Note: the PDK is modified. The flow below ran on ASAP7 with modified .lib files, in which the cells' delays, pin capacitances and power were randomly rescaled. The results are therefore not those of the original ASAP7. The other PDK files (.lef, .gds, wire RC) are unchanged.

**src/rtl/tcm3_pkg.sv**
```systemverilog
// Shared constants, state encoding and limb-pair schedule for the tcm3 serial GF(2) multiplier.
package tcm3_pkg;

    localparam int A_W     = 233;
    localparam int LIMB_W  = 78;
    localparam int CNT_W   = 7;
    localparam int C_W     = 466;
    localparam int PROD_W  = 155;
    localparam int N_PAIRS = 9;
    localparam int OFF0    = 0;
    localparam int OFF1    = 78;
    localparam int OFF2    = 155;
    localparam int P_W     = 4;
    localparam int SH_W    = 9;

    typedef enum logic [1:0] {IDLE, MUL, ACC, DONE} state_t;

    typedef struct packed {
        logic [1:0]      i;
        logic [1:0]      j;
        logic [SH_W-1:0] shift;
    } pair_t;

    function automatic logic [SH_W-1:0] limb_off(input logic [1:0] k);
        case (k)
            2'd1:    return SH_W'(OFF1);
            2'd2:    return SH_W'(OFF2);
            default: return SH_W'(OFF0);
        endcase
    endfunction

    // Pair p -> (p/3, p%3); indices past the last pair map to (0,0) so a
    // look-ahead on p+1 never selects a nonexistent limb.
    function automatic pair_t pair_map(input logic [P_W-1:0] p);
        pair_t r;
        r.i = 2'd0;
        r.j = 2'd0;
        if (p < P_W'(N_PAIRS)) begin
            r.i = 2'(p / P_W'(3));
            r.j = 2'(p % P_W'(3));
        end
        r.shift = limb_off(r.i) + limb_off(r.j);
        return r;
    endfunction

endpackage

```
**src/rtl/tcm3_serial_scheduler_mul.sv**
```systemverilog
// Bit-serial 78x78 carry-less shift-XOR engine: one multiplier bit per cycle after start.
module gf2_serial_mul_78
    import tcm3_pkg::*;
(
    input  logic              clk,
    input  logic              rst,
    input  logic              start,
    input  logic [LIMB_W-1:0] ai,
    input  logic [LIMB_W-1:0] bj,
    output logic [PROD_W-1:0] prod,
    output logic              last
);

    logic [CNT_W-1:0] cnt;
    logic             run;

    assign last = run && (cnt == CNT_W'(LIMB_W - 1));

    always_ff @(posedge clk or negedge rst) begin
        if (!rst) begin
            cnt  <= '0;
            run  <= 1'b0;
            prod <= '0;
        end else if (start) begin
            cnt  <= '0;
            run  <= 1'b1;
            prod <= '0;
        end else if (run) begin
            if (ai[cnt])
                prod <= prod ^ (PROD_W'(bj) << cnt);
            cnt <= cnt + 1'b1;
            if (last)
                run <= 1'b0;
        end
    end

endmodule

```
**src/rtl/tcm3_serial_scheduler.sv**
```systemverilog
// Area-reduced 233x233 GF(2) multiplier: nine limb products through one serial engine.
// Optional build macro TCM_SKIP_ZERO_EN skips pairs with a zero limb (variable latency).
module tcm3_serial_scheduler
    import tcm3_pkg::*;
(
    input  logic           clk,
    input  logic           rst,
    input  logic           in_valid,
    output logic           in_ready,
    input  logic [A_W-1:0] a,
    input  logic [A_W-1:0] b,
    output logic           out_valid,
    input  logic           out_ready,
    output logic [C_W-1:0] c,
    output logic           busy
);

    state_t                 state, next_state;
    logic [2:0][LIMB_W-1:0] al, bl;
    logic [P_W-1:0]         p;
    logic [C_W-1:0]         acc, c_q;
    logic                   out_valid_q;
    pair_t                  cur;
    logic [LIMB_W-1:0]      ai, bj;
    logic [PROD_W-1:0]      prod;
    logic                   mul_last, start, accept, last_pair;
    logic                   skip_first, skip_next;

    assign cur       = pair_map(p);
    assign ai        = al[cur.i];
    assign bj        = bl[cur.j];
    assign in_ready  = (state == IDLE);
    assign busy      = (state != IDLE);
    assign accept    = in_valid && in_ready;
    assign last_pair = (p == P_W'(N_PAIRS - 1));
    assign out_valid = out_valid_q;
    assign c         = c_q;

`ifdef TCM_SKIP_ZERO_EN
    pair_t nxt;
    assign nxt        = pair_map(p + 1'b1);
    assign skip_first = (a[LIMB_W-1:0] == '0) || (b[LIMB_W-1:0] == '0);
    assign skip_next  = (al[nxt.i] == '0) || (bl[nxt.j] == '0);
`else
    assign skip_first = 1'b0;
    assign skip_next  = 1'b0;
`endif

    // A skipped pair still restarts the engine: prod is cleared and any
    // stepping only XORs in a zero limb, so ACC sees prod == 0.
    gf2_serial_mul_78 u_mul (
        .clk   (clk),
        .rst   (rst),
        .start (start),
        .ai    (ai),
        .bj    (bj),
        .prod  (prod),
        .last  (mul_last)
    );

    always_ff @(posedge clk or negedge rst) begin
        if (!rst)
            state <= IDLE;
        else
            state <= next_state;
    end

    always_comb begin
        next_state = state;
        start      = 1'b0;
        case (state)
            IDLE: begin
                if (in_valid) begin
                    next_state = skip_first ? ACC : MUL;
                    start      = 1'b1;
                end
            end
            MUL: begin
                if (mul_last)
                    next_state = ACC;
            end
            ACC: begin
                if (last_pair) begin
                    next_state = DONE;
                end else begin
                    next_state = skip_next ? ACC : MUL;
                    start      = 1'b1;
                end
            end
            DONE: begin
                if (out_valid_q && out_ready)
                    next_state = IDLE;
            end
            default: next_state = IDLE;
        endcase
    end

    // DONE spends its first cycle publishing acc into c, giving 9*79+1 latency.
    always_ff @(posedge clk or negedge rst) begin
        if (!rst) begin
            al          <= '0;
            bl          <= '0;
            p           <= '0;
            acc         <= '0;
            c_q         <= '0;
            out_valid_q <= 1'b0;
        end else begin
            if (accept) begin
                al[0] <= a[LIMB_W-1:0];
                al[1] <= {1'b0, a[OFF2-1:OFF1]};
                al[2] <= a[A_W-1:OFF2];
                bl[0] <= b[LIMB_W-1:0];
                bl[1] <= {1'b0, b[OFF2-1:OFF1]};
                bl[2] <= b[A_W-1:OFF2];
                acc   <= '0;
                p     <= '0;
            end
            if (state == ACC) begin
                acc <= acc ^ (C_W'(prod) << cur.shift);
                if (!last_pair)
                    p <= p + 1'b1;
            end
            if (state == DONE && !out_valid_q) begin
                out_valid_q <= 1'b1;
                c_q         <= acc;
            end else if (out_valid_q && out_ready) begin
                out_valid_q <= 1'b0;
            end
        end
    end

endmodule
```
**config.mk**
```make
export PLATFORM = asap7
export DESIGN_NAME = tcm3_serial_scheduler
export DESIGN_NICKNAME = d
export VERILOG_FILES = /design/src/rtl/tcm3_pkg.sv /design/src/rtl/tcm3_serial_scheduler_mul.sv /design/src/rtl/tcm3_serial_scheduler.sv
export SDC_FILE = /design/constraint.sdc
export NUM_CORES = 2
export LEC_CHECK = 0
export BUFFER_PORTS_ARGS = -buffer_cell BUFx2_ASAP7_75t_R
export CAP_MARGIN = 30
export CORE_ASPECT_RATIO = 0.75
export CORE_MARGIN = 1
export CORE_UTILIZATION = 55
export CORNER = TC
export CTS_CLUSTER_DIAMETER = 40
export DETAILED_ROUTE_END_ITERATION = 7
export PLACE_DENSITY = 0.79
export SLEW_MARGIN = 15
export SYNTH_ARGS = -nofsm -noshare
export SYNTH_HDL_FRONTEND = slang
export SYNTH_SLANG_ARGS = --single-unit
export TC_NLDM_LIB_FILES = /design/modified/asap7sc7p5t_AO_RVT_TT_nldm_211120.lib /design/modified/asap7sc7p5t_INVBUF_RVT_TT_nldm_220122.lib /design/modified/asap7sc7p5t_OA_RVT_TT_nldm_211120.lib /design/modified/asap7sc7p5t_SIMPLE_RVT_TT_nldm_211120.lib /design/modified/asap7sc7p5t_SEQ_RVT_TT_nldm_220123.lib
```
**constraint.sdc**
```tcl
# times in ps, capacitances in fF
create_clock -name clk -period 340 [get_ports clk]
set_input_delay 17 -clock clk [delete_from_list [all_inputs] [get_ports clk]]
set_output_delay 17 -clock clk [all_outputs]
set_load 5 [all_outputs]
```
**asap7_excerpts/config.mk**
```make
# Some lines of asap7/config.mk
# The design's config.mk overrides what is set with ?=.
export DONT_USE_CELLS          = *x1p*_ASAP7* *xp*_ASAP7*
export DONT_USE_CELLS          += SDF* ICG*
export IO_PLACER_H             ?= M4
export IO_PLACER_V             ?= M5
export PLACE_DENSITY ?= 0.60
export MIN_ROUTING_LAYER       ?= M2
export MIN_CLK_ROUTING_LAYER   ?= M4
export MAX_ROUTING_LAYER       ?= M7
```
**asap7_excerpts/tech.lef**
```lef
# Some lines of asap7/lef/asap7_tech_1x_201209.lef
LAYER M1
  TYPE ROUTING ;
  DIRECTION VERTICAL ;
  PITCH 0.036 ;
  WIDTH 0.018 ;
END M1
LAYER M2
  TYPE ROUTING ;
  DIRECTION HORIZONTAL ;
  WIDTH 0.018 ;
  PITCH 0.045 0.036 ;
END M2
LAYER M3
  TYPE ROUTING ;
  DIRECTION VERTICAL ;
  PITCH 0.036 ;
  WIDTH 0.018 ;
END M3
LAYER M4
  TYPE ROUTING ;
  DIRECTION HORIZONTAL ;
  PITCH 0.048 ;
  WIDTH 0.024 ;
END M4
LAYER M5
  TYPE ROUTING ;
  DIRECTION VERTICAL ;
  PITCH 0.048 ;
  WIDTH 0.024 ;
END M5
LAYER M6
  TYPE ROUTING ;
  DIRECTION HORIZONTAL ;
  PITCH 0.064 ;
  WIDTH 0.032 ;
END M6
LAYER M7
  TYPE ROUTING ;
  DIRECTION VERTICAL ;
  PITCH 0.064 ;
  WIDTH 0.032 ;
  TYPE ROUTING ;
  DIRECTION VERTICAL ;
END M7
# Some lines of asap7/lef/asap7sc7p5t_28_R_1x_220121a.lef
SITE asap7sc7p5t
  CLASS CORE ;
  SIZE 0.054 BY 0.270 ;
END asap7sc7p5t
```
**asap7_excerpts/setRC.tcl**
```tcl
# Some lines of asap7/setRC.tcl
# Resistance in kohm and capacitance in fF, per um of wire. Final timing uses extracted values instead.
set_layer_rc -layer M2 -resistance 4.62311E-02 -capacitance 1.84542E-01
set_layer_rc -layer M3 -resistance 3.63251E-02 -capacitance 1.53955E-01
set_layer_rc -layer M4 -resistance 2.03083E-02 -capacitance 1.89434E-01
set_layer_rc -layer M5 -resistance 1.93005E-02 -capacitance 1.71593E-01
set_layer_rc -layer M6 -resistance 1.18619E-02 -capacitance 1.76146E-01
set_layer_rc -layer M7 -resistance 1.25311E-02 -capacitance 1.47030E-01
set_wire_rc -signal -resistance 3.23151E-02 -capacitance 1.73323E-01
set_wire_rc -clock -resistance 5.13971E-02 -capacitance 1.44549E-01
```
**asap7_excerpts/modified/cells.lib**
```liberty
/* Modified .lib (not the original ASAP7 values) */
/* An excerpt, not the whole library; the values are the modified ones that the flow read. It holds,
   for a selection of cell families, the type with the most instances after synthesis. It also
   covers part of the worst setup path after layout. Some of that path's arcs have their delay
   table, with only the index points near the path's slews and loads. Of an arc's conditions, only
   those that set its delay on the path are kept. The other tables are samples, cut to their first
   index points. Units and nominal conditions, the same in each file, are given once. Other cells,
   attributes and tables are omitted. */
/* /design/modified/asap7sc7p5t_AO_RVT_TT_nldm_211120.lib (modified) */
library (asap7sc7p5t_AO_RVT_TT_nldm_211120) {
  delay_model : table_lookup;
  capacitive_load_unit (1,ff);
  leakage_power_unit : "1pW";
  time_unit : "1ps";
  voltage_unit : "1V";
  nom_voltage : 0.7;
  lu_table_template (delay_template_7x7_x1) {
    variable_1 : input_net_transition;
    variable_2 : total_output_net_capacitance;
  }
  power_lut_template (power_template_7x7_x1) {
    variable_1 : input_transition_time;
    variable_2 : total_output_net_capacitance;
  }
  cell (AO21x1_ASAP7_75t_R) {
    area : 0.08748;
    leakage_power () {
      value : 161.373;
    }
    pin (Y) {
      direction : output;
      function : "(A1 * A2) + (B)";
      max_capacitance : 46.08;
      internal_power () {
        related_pin : "B";
        when : "(!A1 * !A2)";
        rise_power (power_template_7x7_x1) {
          index_1 ("5, 10, 20");
          index_2 ("0.72, 1.44");
          values ( \
            "0.110168, 0.114587", \
            "0.105634, 0.109803", \
            "0.101191, 0.104705" \
          );
        }
      }
    }
    pin (A1) {
      direction : input;
      capacitance : 0.539344;
    }
    pin (A2) {
      direction : input;
      capacitance : 0.552919;
    }
    pin (B) {
      direction : input;
      capacitance : 0.553615;
    }
  }
  cell (AO33x2_ASAP7_75t_R) {
    area : 0.1458;
    pin (Y) {
      direction : output;
      function : "(A1 * A2 * A3) + (B1 * B2 * B3)";
      max_capacitance : 92.16;
      timing () {
        related_pin : "A2";
        timing_sense : positive_unate;
        timing_type : combinational;
        when : "(A1 * A3 * B1 * B2 * !B3)";
        cell_fall (delay_template_7x7_x1) {
          index_1 ("20, 40");
          index_2 ("1.44, 2.88, 5.76");
          values ( \
            "36.1312, 39.5773, 45.0536", \
            "40.3423, 43.8001, 49.2785" \
          );
        }
      }
    }
    pin (A1) {
      direction : input;
      capacitance : 0.477906;
    }
    pin (A2) {
      direction : input;
      capacitance : 0.416097;
    }
    pin (A3) {
      direction : input;
      capacitance : 0.4483;
    }
    pin (B1) {
      direction : input;
      capacitance : 0.509683;
    }
    pin (B2) {
      direction : input;
      capacitance : 0.453851;
    }
    pin (B3) {
      direction : input;
      capacitance : 0.474363;
    }
  }
}
/* /design/modified/asap7sc7p5t_INVBUF_RVT_TT_nldm_220122.lib (modified) */
library (asap7sc7p5t_INVBUF_RVT_TT_nldm_211120) {
  lu_table_template (delay_template_7x7_x1) {
    variable_1 : input_net_transition;
    variable_2 : total_output_net_capacitance;
  }
  cell (BUFx2_ASAP7_75t_R) {
    area : 0.0729;
    leakage_power () {
      value : 219.646;
    }
    pin (Y) {
      direction : output;
      function : "A";
      max_capacitance : 92.16;
    }
    pin (A) {
      direction : input;
      capacitance : 0.571679;
    }
  }
  cell (BUFx6f_ASAP7_75t_R) {
    area : 0.1458;
    pin (Y) {
      direction : output;
      function : "A";
      max_capacitance : 184.32;
      timing () {
        related_pin : "A";
        timing_sense : positive_unate;
        timing_type : combinational;
        cell_fall (delay_template_7x7_x1) {
          index_1 ("10, 20, 40, 80");
          index_2 ("2.88, 5.76, 11.52, 23.04, 46.08");
          values ( \
            "10.4346, 11.7624, 13.9851, 17.9508, 25.5172", \
            "12.5436, 13.8526, 16.0756, 20.0318, 27.5871", \
            "16.0915, 17.4654, 19.7656, 23.7543, 31.2996", \
            "20.9913, 22.4868, 24.8831, 28.9751, 36.5705" \
          );
        }
      }
    }
    pin (A) {
      direction : input;
      capacitance : 1.28707;
    }
  }
  cell (INVx1_ASAP7_75t_R) {
    area : 0.04374;
    leakage_power () {
      value : 68.5528;
    }
    pin (Y) {
      direction : output;
      function : "!A";
      max_capacitance : 46.08;
      timing () {
        related_pin : "A";
        timing_sense : negative_unate;
        timing_type : combinational;
        cell_rise (delay_template_7x7_x1) {
          index_1 ("5, 10");
          index_2 ("0.72, 1.44");
          values ( \
            "4.97315, 7.0857", \
            "6.26354, 8.36345" \
          );
        }
      }
    }
    pin (A) {
      direction : input;
      capacitance : 0.588932;
    }
  }
}
/* /design/modified/asap7sc7p5t_OA_RVT_TT_nldm_211120.lib (modified) */
library (asap7sc7p5t_OA_RVT_TT_nldm_211120) {
  lu_table_template (delay_template_7x7_x1) {
    variable_1 : input_net_transition;
    variable_2 : total_output_net_capacitance;
  }
  cell (OA21x2_ASAP7_75t_R) {
    area : 0.10206;
    leakage_power () {
      value : 181.378;
    }
    pin (Y) {
      direction : output;
      function : "(A1 * B) + (A2 * B)";
      max_capacitance : 92.16;
    }
    pin (A1) {
      direction : input;
      capacitance : 0.460388;
    }
    pin (A2) {
      direction : input;
      capacitance : 0.48546;
    }
    pin (B) {
      direction : input;
      capacitance : 0.475303;
    }
  }
  cell (OA222x2_ASAP7_75t_R) {
    area : 0.17496;
    pin (Y) {
      direction : output;
      function : "(A1 * B1 * C1) + (A1 * B1 * C2) + (A1 * B2 * C1) + (A1 * B2 * C2) + (A2 * B1 * C1) + (A2 * B1 * C2) + (A2 * B2 * C1) + (A2 * B2 * C2)";
      max_capacitance : 92.16;
      timing () {
        related_pin : "C1";
        timing_sense : positive_unate;
        timing_type : combinational;
        when : "(A1 * A2 * !B1 * B2 * !C2)";
        cell_fall (delay_template_7x7_x1) {
          index_1 ("20, 40");
          index_2 ("1.44, 2.88");
          values ( \
            "24.577, 27.2503", \
            "29.2038, 31.8575" \
          );
        }
      }
    }
    pin (A1) {
      direction : input;
      capacitance : 0.488929;
    }
    pin (A2) {
      direction : input;
      capacitance : 0.452707;
    }
    pin (B1) {
      direction : input;
      capacitance : 0.452016;
    }
    pin (B2) {
      direction : input;
      capacitance : 0.414097;
    }
    pin (C1) {
      direction : input;
      capacitance : 0.45524;
    }
    pin (C2) {
      direction : input;
      capacitance : 0.427605;
    }
  }
}
/* /design/modified/asap7sc7p5t_SIMPLE_RVT_TT_nldm_211120.lib (modified) */
library (asap7sc7p5t_SIMPLE_RVT_TT_nldm_211120) {
  lu_table_template (delay_template_7x7_x1) {
    variable_1 : input_net_transition;
    variable_2 : total_output_net_capacitance;
  }
  power_lut_template (power_template_7x7_x1) {
    variable_1 : input_transition_time;
    variable_2 : total_output_net_capacitance;
  }
  cell (AND2x2_ASAP7_75t_R) {
    area : 0.08748;
    pin (Y) {
      direction : output;
      function : "(A * B)";
      max_capacitance : 92.16;
      timing () {
        related_pin : "B";
        timing_sense : positive_unate;
        timing_type : combinational;
        cell_rise (delay_template_7x7_x1) {
          index_1 ("5, 10, 20");
          index_2 ("1.44, 2.88, 5.76");
          values ( \
            "10.2753, 12.1898, 15.5251", \
            "11.1523, 13.0631, 16.3865", \
            "12.7678, 14.6645, 17.9977" \
          );
        }
      }
    }
    pin (A) {
      direction : input;
      capacitance : 0.526825;
    }
    pin (B) {
      direction : input;
      capacitance : 0.573691;
    }
  }
  cell (AND3x1_ASAP7_75t_R) {
    area : 0.08748;
    leakage_power () {
      value : 95.722;
    }
    pin (Y) {
      direction : output;
      function : "(A * B * C)";
      max_capacitance : 46.08;
      internal_power () {
        related_pin : "C";
        rise_power (power_template_7x7_x1) {
          index_1 ("5, 10");
          index_2 ("0.72, 1.44");
          values ( \
            "0.0923038, 0.0963302", \
            "0.0892685, 0.0931104" \
          );
        }
      }
    }
    pin (A) {
      direction : input;
      capacitance : 0.642833;
    }
    pin (B) {
      direction : input;
      capacitance : 0.602786;
    }
    pin (C) {
      direction : input;
      capacitance : 0.601996;
    }
  }
  cell (NAND2x1_ASAP7_75t_R) {
    area : 0.08748;
    leakage_power () {
      value : 75.7255;
    }
    pin (Y) {
      direction : output;
      function : "(!A) + (!B)";
      max_capacitance : 46.08;
      timing () {
        related_pin : "A";
        timing_sense : negative_unate;
        timing_type : combinational;
        cell_rise (delay_template_7x7_x1) {
          index_1 ("5, 10");
          index_2 ("0.72, 1.44");
          values ( \
            "7.1602, 9.2055", \
            "8.34382, 10.4563" \
          );
        }
      }
    }
    pin (A) {
      direction : input;
      capacitance : 0.980281;
    }
    pin (B) {
      direction : input;
      capacitance : 0.980428;
    }
  }
  cell (NOR2x1_ASAP7_75t_R) {
    area : 0.08748;
    leakage_power () {
      value : 141.148;
    }
    pin (Y) {
      direction : output;
      function : "(!A * !B)";
      max_capacitance : 46.08;
      timing () {
        related_pin : "A";
        timing_sense : negative_unate;
        timing_type : combinational;
        cell_rise (delay_template_7x7_x1) {
          index_1 ("5, 10");
          index_2 ("0.72, 1.44");
          values ( \
            "8.73638, 11.3774", \
            "10.1517, 12.8136" \
          );
        }
      }
    }
    pin (A) {
      direction : input;
      capacitance : 0.730993;
    }
    pin (B) {
      direction : input;
      capacitance : 0.742541;
    }
  }
  cell (OR3x1_ASAP7_75t_R) {
    area : 0.08748;
    leakage_power () {
      value : 108.665;
    }
    pin (Y) {
      direction : output;
      function : "(A) + (B) + (C)";
      max_capacitance : 46.08;
      timing () {
        related_pin : "C";
        timing_sense : positive_unate;
        timing_type : combinational;
        cell_fall (delay_template_7x7_x1) {
          index_1 ("5, 10");
          index_2 ("0.72, 1.44, 2.88, 5.76");
          values ( \
            "17.3356, 19.5521, 23.2359, 29.6174", \
            "18.0259, 20.2559, 23.945, 30.3078" \
          );
        }
      }
    }
    pin (A) {
      direction : input;
      capacitance : 0.526443;
    }
    pin (B) {
      direction : input;
      capacitance : 0.492225;
    }
    pin (C) {
      direction : input;
      capacitance : 0.49248;
    }
  }
  cell (TIEHIx1_ASAP7_75t_R) {
    area : 0.04374;
    leakage_power () {
      value : 0.824223;
    }
    pin (H) {
      direction : output;
      function : "1";
    }
  }
  cell (XOR2x2_ASAP7_75t_R) {
    area : 0.16038;
    leakage_power () {
      value : 232.116;
    }
    pin (Y) {
      direction : output;
      function : "(A * !B) + (!A * B)";
      max_capacitance : 92.16;
      timing () {
        related_pin : "B";
        timing_sense : negative_unate;
        timing_type : combinational;
        when : "A";
        cell_rise (delay_template_7x7_x1) {
          index_1 ("5, 10, 20");
          index_2 ("1.44, 2.88");
          values ( \
            "16.9179, 18.8889", \
            "17.8229, 19.7941", \
            "19.6245, 21.5953" \
          );
        }
      }
    }
    pin (A) {
      direction : input;
      capacitance : 0.745878;
    }
    pin (B) {
      direction : input;
      capacitance : 0.787345;
    }
  }
}
/* /design/modified/asap7sc7p5t_SEQ_RVT_TT_nldm_220123.lib (modified) */
library (asap7sc7p5t_SEQ_RVT_TT_nldm_220123) {
  lu_table_template (delay_template_7x7) {
    variable_1 : input_net_transition;
    variable_2 : total_output_net_capacitance;
  }
  power_lut_template (passive_power_template_7x1) {
    variable_1 : input_transition_time;
  }
  cell (DFFASRHQNx1_ASAP7_75t_R) {
    area : 0.37908;
    leakage_power () {
      value : 282.784;
    }
    pin (QN) {
      direction : output;
      function : "IQN";
      max_capacitance : 46.08;
      timing () {
        related_pin : "CLK";
        timing_sense : non_unate;
        timing_type : rising_edge;
        cell_rise (delay_template_7x7) {
          index_1 ("10, 20");
          index_2 ("0.72, 1.44, 2.88");
          values ( \
            "39.2279, 43.0647, 49.3805", \
            "41.7109, 45.5605, 51.8695" \
          );
        }
      }
    }
    pin (CLK) {
      direction : input;
      capacitance : 0.509189;
      internal_power () {
        when : "(!D * !RESETN * !SETN * !QN)";
        rise_power (passive_power_template_7x1) {
          index_1 ("5, 10, 20");
          values ( \
            "0.307066, 0.303724, 0.298112" \
          );
        }
      }
    }
    pin (D) {
      direction : input;
      capacitance : 0.617847;
    }
    pin (RESETN) {
      direction : input;
      capacitance : 0.813769;
    }
    pin (SETN) {
      direction : input;
      capacitance : 1.1874;
    }
    ff (IQN,IQNN) {
      clear : "!SETN";
      clocked_on : "CLK";
      next_state : "!D";
      preset : "!RESETN";
    }
  }
}
```
Results with the modified .lib:
[The excerpt's cells in the synthesized netlist]
Cells by type
  AO21x1: count 1643, area 143.730 um^2
  DFFASRHQNx1: count 1568, area 594.397 um^2
  BUFx2: count 1081, area 78.805 um^2
  AND3x1: count 973, area 85.118 um^2
  INVx1: count 888, area 38.841 um^2
  NOR2x1: count 591, area 51.701 um^2
  OA21x2: count 566, area 57.766 um^2
  OR3x1: count 544, area 47.589 um^2
  AND2x2: count 422, area 36.917 um^2
  NAND2x1: count 399, area 34.905 um^2
  AO33x2: count 72, area 10.498 um^2
  OA222x2: count 60, area 10.498 um^2
  XOR2x2: count 45, area 7.217 um^2
  TIEHIx1: count 1, area 0.044 um^2
  other types (29): count 2522, area 320.906 um^2
  total: count 11375, area 1518.930 um^2

[Worst setup path after layout, arc by arc]
Loads are pin plus wire capacitance. Wire resistance can move a delay away from a plain table lookup.
Start of the path
  path kind: register -> register
  clock arrival at the launching flip-flop: 75.5 ps
Arcs
  DFFASRHQNx1: pins CLK -> QN, edges rise -> rise, input wire delay 0.0 ps, input slew 12.9 ps, fanout 2, load 2.15 fF, cell delay 46.7 ps, arrival at the output 122.2 ps
  BUFx3: pins A -> Y, edges rise -> rise, input wire delay 0.4 ps, input slew 24.8 ps, fanout 6, load 8.33 fF, cell delay 17.9 ps, arrival at the output 140.4 ps
  BUFx3: pins A -> Y, edges rise -> rise, input wire delay 1.2 ps, input slew 18.6 ps, fanout 1, load 1.81 fF, cell delay 12.0 ps, arrival at the output 153.7 ps
  XNOR2x2: pins B -> Y, edges rise -> fall, input wire delay 0.6 ps, input slew 6.3 ps, fanout 1, load 1.45 fF, cell delay 17.9 ps, arrival at the output 172.1 ps
  OR3x1: pins C -> Y, edges fall -> fall, input wire delay 0.2 ps, input slew 6.3 ps, fanout 1, load 1.59 fF, cell delay 20.0 ps, arrival at the output 192.4 ps
  BUFx6f: pins A -> Y, edges fall -> fall, input wire delay 0.2 ps, input slew 11.3 ps, fanout 10, load 17.26 fF, cell delay 12.1 ps, arrival at the output 204.7 ps
  BUFx6f: pins A -> Y, edges fall -> fall, input wire delay 10.3 ps, input slew 34.8 ps, fanout 4, load 5.23 fF, cell delay 15.9 ps, arrival at the output 230.9 ps
  AND4x1: pins D -> Y, edges fall -> fall, input wire delay 1.3 ps, input slew 8.2 ps, fanout 2, load 3.92 fF, cell delay 14.4 ps, arrival at the output 246.5 ps
  OR4x1: pins D -> Y, edges fall -> fall, input wire delay 1.2 ps, input slew 17.3 ps, fanout 4, load 3.99 fF, cell delay 33.0 ps, arrival at the output 280.8 ps
  AO33x2: pins A2 -> Y, edges fall -> fall, input wire delay 0.8 ps, input slew 24.1 ps, fanout 2, load 1.52 fF, cell delay 37.1 ps, arrival at the output 318.7 ps
  OR2x2: pins A -> Y, edges fall -> fall, input wire delay 0.2 ps, input slew 13.1 ps, fanout 3, load 3.67 fF, cell delay 18.5 ps, arrival at the output 337.4 ps
  AO22x1: pins A2 -> Y, edges fall -> fall, input wire delay 0.8 ps, input slew 12.5 ps, fanout 1, load 1.27 fF, cell delay 23.8 ps, arrival at the output 362.0 ps
  AO221x1: pins C -> Y, edges fall -> fall, input wire delay 0.2 ps, input slew 13.0 ps, fanout 4, load 3.84 fF, cell delay 35.7 ps, arrival at the output 397.9 ps
  OA222x2: pins C1 -> Y, edges fall -> fall, input wire delay 1.2 ps, input slew 28.9 ps, fanout 1, load 1.10 fF, cell delay 26.0 ps, arrival at the output 425.1 ps
  AO21x1: pins A2 -> Y, edges fall -> fall, input wire delay 0.2 ps, input slew 9.4 ps, fanout 1, load 2.39 fF, cell delay 21.6 ps, arrival at the output 446.8 ps
  XOR2x2: pins B -> Y, edges fall -> rise, input wire delay 0.5 ps, input slew 17.8 ps, fanout 1, load 1.16 fF, cell delay 18.8 ps, arrival at the output 466.1 ps
  AND2x2: pins B -> Y, edges rise -> rise, input wire delay 0.1 ps, input slew 6.2 ps, fanout 1, load 0.99 fF, cell delay 9.9 ps, arrival at the output 476.1 ps
End of the path
  arrival: 476.2 ps
  data required time: 388.3 ps
  path slack: -87.9 ps

Results with the modified .lib:
==> impl_metrics.env <==
export IMPL_clk_latency_ps=84
export IMPL_maxSlewViolCount=0
export IMPL_cp_slowest_cell="DFFASRHQNx1"
export IMPL_cp_start_kind="flip-flop"
export IMPL_diodes=0
export IMPL_synth_area_sq_um=1519
export IMPL_min_path_type="primary input to flip-flop"
export IMPL_die_area_sq_um=2978
export IMPL_dp_cells=14730
export IMPL_cts_root_buffer="BUFx16f"
export IMPL_rows=168
export IMPL_cts_tree="built"
export IMPL_tightestPinTransition_ps=213.2
export IMPL_synth_top_area_share_pct=39.13
export IMPL_p_per_area_nw_per_um2=4966
export IMPL_endpoint_kind="flip-flop"
export IMPL_drt_total_wl_microns=80060
export IMPL_ios=939
export IMPL_async_flop_share_pct=100.0
export IMPL_ys_warn_count=1
export IMPL_die_w_microns=62.68
export IMPL_cp_arrival_ps=476
export IMPL_synth_top_flop_cell="DFFASRHQNx1"
export IMPL_grt_pass1_vias=151400
export IMPL_nFillCells=9977
export IMPL_power_static_leakage_nw=2921
export IMPL_dp_hpwl_microns=44720
export IMPL_stdcell_count=18060
export IMPL_dr_pass1_iters=8
export IMPL_grtUsageTotal_pct=29.11
export IMPL_synth_area_top_cells="DFFASRHQNx1, AO21x1, AND3x1, BUFx2, OA21x2"
export IMPL_ys_seq_area_share_pct=39.13
export IMPL_ys_top_cells_by_count="AO21x1, DFFASRHQNx1, BUFx2, AND3x1, INVx1"
export IMPL_drtAntennaViolNets=0
export IMPL_syn_to_final_growth_pct=34.40
export IMPL_path_clk_slew_ps=22
export IMPL_min_period_over_period_pct=125.9
export IMPL_grt_pass1_wl_microns=102400
export IMPL_critPathKind="flip-flop to flip-flop"
export IMPL_cp_max_fo=10
export IMPL_syn_instance_count=11380
export IMPL_status="finished with violations"
export IMPL_num_vias=183200
export IMPL_yosysUniqueCellTypes=43
export IMPL_worstPathRequired_ps=388
export IMPL_fmax_mhz=2337
export IMPL_failed_checks="DRC, setup timing"
export IMPL_drive_above_1_share_pct=44.52
export IMPL_io_buffers=938
export IMPL_synth_top_cell_by_area="DFFASRHQNx1"
export IMPL_gp_congestion=0.7901
export IMPL_die_y_microns=47.51
export IMPL_cpPeakStageDelay_ps=47
export IMPL_cts_buffer_depth=3
export IMPL_wl_per_cell_microns=4.432
export IMPL_fin_ws_ps=-87.93
export IMPL_maxCapViolCount=0
export IMPL_setup_viol=579
export IMPL_cts_sinks=1568
export IMPL_final_setup_skew_ps=24.52
export IMPL_nets=17960
export IMPL_grt_max_degree=116
export IMPL_period_minus_slack_ps=427.9
export IMPL_ys_seq_elements=1568
export IMPL_core_area_sq_um=2751
export IMPL_yosysMostFrequentCell="AO21x1"
export IMPL_viasPerCell=10.14
export IMPL_cts_buffers=79
export IMPL_initial_core_util_pct=55.22
export IMPL_peakVddDrop_mv=5.671
export IMPL_drc=183
export IMPL_slew_limit_headroom_pct=33.37
export IMPL_crit_chain="BUFx3 > BUFx3 > XNOR2x2 > OR3x1 > BUFx6f > BUFx6f > AND4x1 > OR4x1 > AO33x2 > OR2x2 > AO22x1 > AO221x1 > OA222x2 > AO21x1 > XOR2x2 > AND2x2"
export IMPL_rsz0062_at_grt="true"
export IMPL_h_tree_depth=3
export IMPL_hold_ws_ps=7.405
export IMPL_hold_viol=0
export IMPL_overflow=0
export IMPL_critPathTopFamily="compound AO/OA/AOI/OAI gates"
export IMPL_synth_area_per_cell_sq_um=0.1335
export IMPL_drt_iter0_drc=10450
export IMPL_path_buf_inv=4
-- area by class of cell --
type                            count  area [sq um]  area share (%)
Clock buffer                      115         40.91           2.004
Tap cell                          506         14.76          0.7228
Timing Repair Buffer             5559         464.4           22.75
Multi-Input combinational cell   7827         812.3           39.79
Sequential cell                  1568         594.4           29.12
Inverter                          889         39.15           1.918
Clock inverter                     31         6.984          0.3421
Tie cell                         1568         68.58           3.360
-- placed cells by master (no fill, tap or decap), types with 90 or more instances in the layout --
cell,instances
AO221x1,198
OA211x2,331
OA22x2,90
OR3x1,534
NOR2x1,583
DFFASRHQNx1,1568
OR2x2,154
TIEHIx1,1568
AND2x2,412
NAND2x1,359
INVx1,881
AND4x1,245
AO21x1,1594
OA21x2,566
AOI21x1,474
OR4x1,190
BUFx2,3879
AND3x1,960
OAI21x1,143
BUFx3,1250
BUFx6f,342
AO32x1,139
-- metal layers --
metal | vias to the layer above | track usage, % | wire [microns]
M7 | - | 4.939 | 2230
M6 | 1598 | 2.592 | 1917
M5 | 2785 | 23.28 | 12380
M4 | 12030 | 16.11 | 16570
M3 | 30950 | 53.25 | 32300
M2 | 84300 | 48.55 | 14660
M1 | 51500 | - | -
-- path summary, 6_finish.rpt --
check / startpoint / endpoint / slack [ps] / cells past startpoint
max reg2reg: p[1] / u_mul.prod[76] / -88 / 16
max: p[1] / u_mul.prod[76] / -88 / 16
min in group asynchronous: rst / c[240] / 18 / 6
max in group asynchronous: rst / c[288] / 186 / 7
min reg2reg: acc[313] / c[313] / 36 / 2
min: a[185] / al[186] / 7 / 7
-- cell families (layout without fill, tap and decap cells) --
family / Yosys count / count (layout) / share of synthesized area [%]
DFF: 1568 / 1568 / 39.13
AOI/OAI and AO/OA: 4099 / 4099 / 30.29
other: 1 / 1568 / 0.002880
buffers and inverters: 1979 / 6594 / 7.803
xor gates and xnor gates: 86 / 86 / 0.9081
and+or+nand+nor: 3642 / 3642 / 21.86
-- registers in the layout, indices dropped and copies added (netlist names) --
signal and flops:
acc 466, c 466, al 233, bl 233, u_mul.prod 155, u_mul.cnt 7, p 4, state 2
out_valid 1, u_mul.run 1
-- where the power goes --
part	internal, mW	switching [mW]	total, mW
logic	0.436	0.536	0.975
registers	4.14	0.00000000000000000854	4.14
clock network	2.72	2.30	5.02
total	7.30	2.84	10.1
-- stage by stage --
stage	total power, mW	instance area [sq um]	worst slack, ps	setup TNS (ps)	utilization [%]
detailed placement	4.606	1735	-39.14	-8896	63.08
global placement	4.604	1735	-38.90	-7523	63.07
CTS	9.880	2006	-38.46	-10970	72.92
finish	10.14	2041	-87.93	-29218	74.22
floorplan	4.371	1590	-11.34	-130.5	-
global route	10.23	2041	-71.64	-26600	74.22
-- tightest hold or removal path: stages --
cell    delay (ps)
BUFx2            9
BUFx2           10
BUFx2           10
BUFx2           10
BUFx2           10
AO21x1          17
BUFx2           12
-- what timing repair did --
action	in CTS	in global routing
setup endpoints to repair	516	555
setup buffers	50	195
gates cloned	4	19
endpoints found under the hold margin	792	0
pin swaps	88	430
hold buffers	2925	0
resized for setup	113	344
Power figures use the tool's default switching activity.
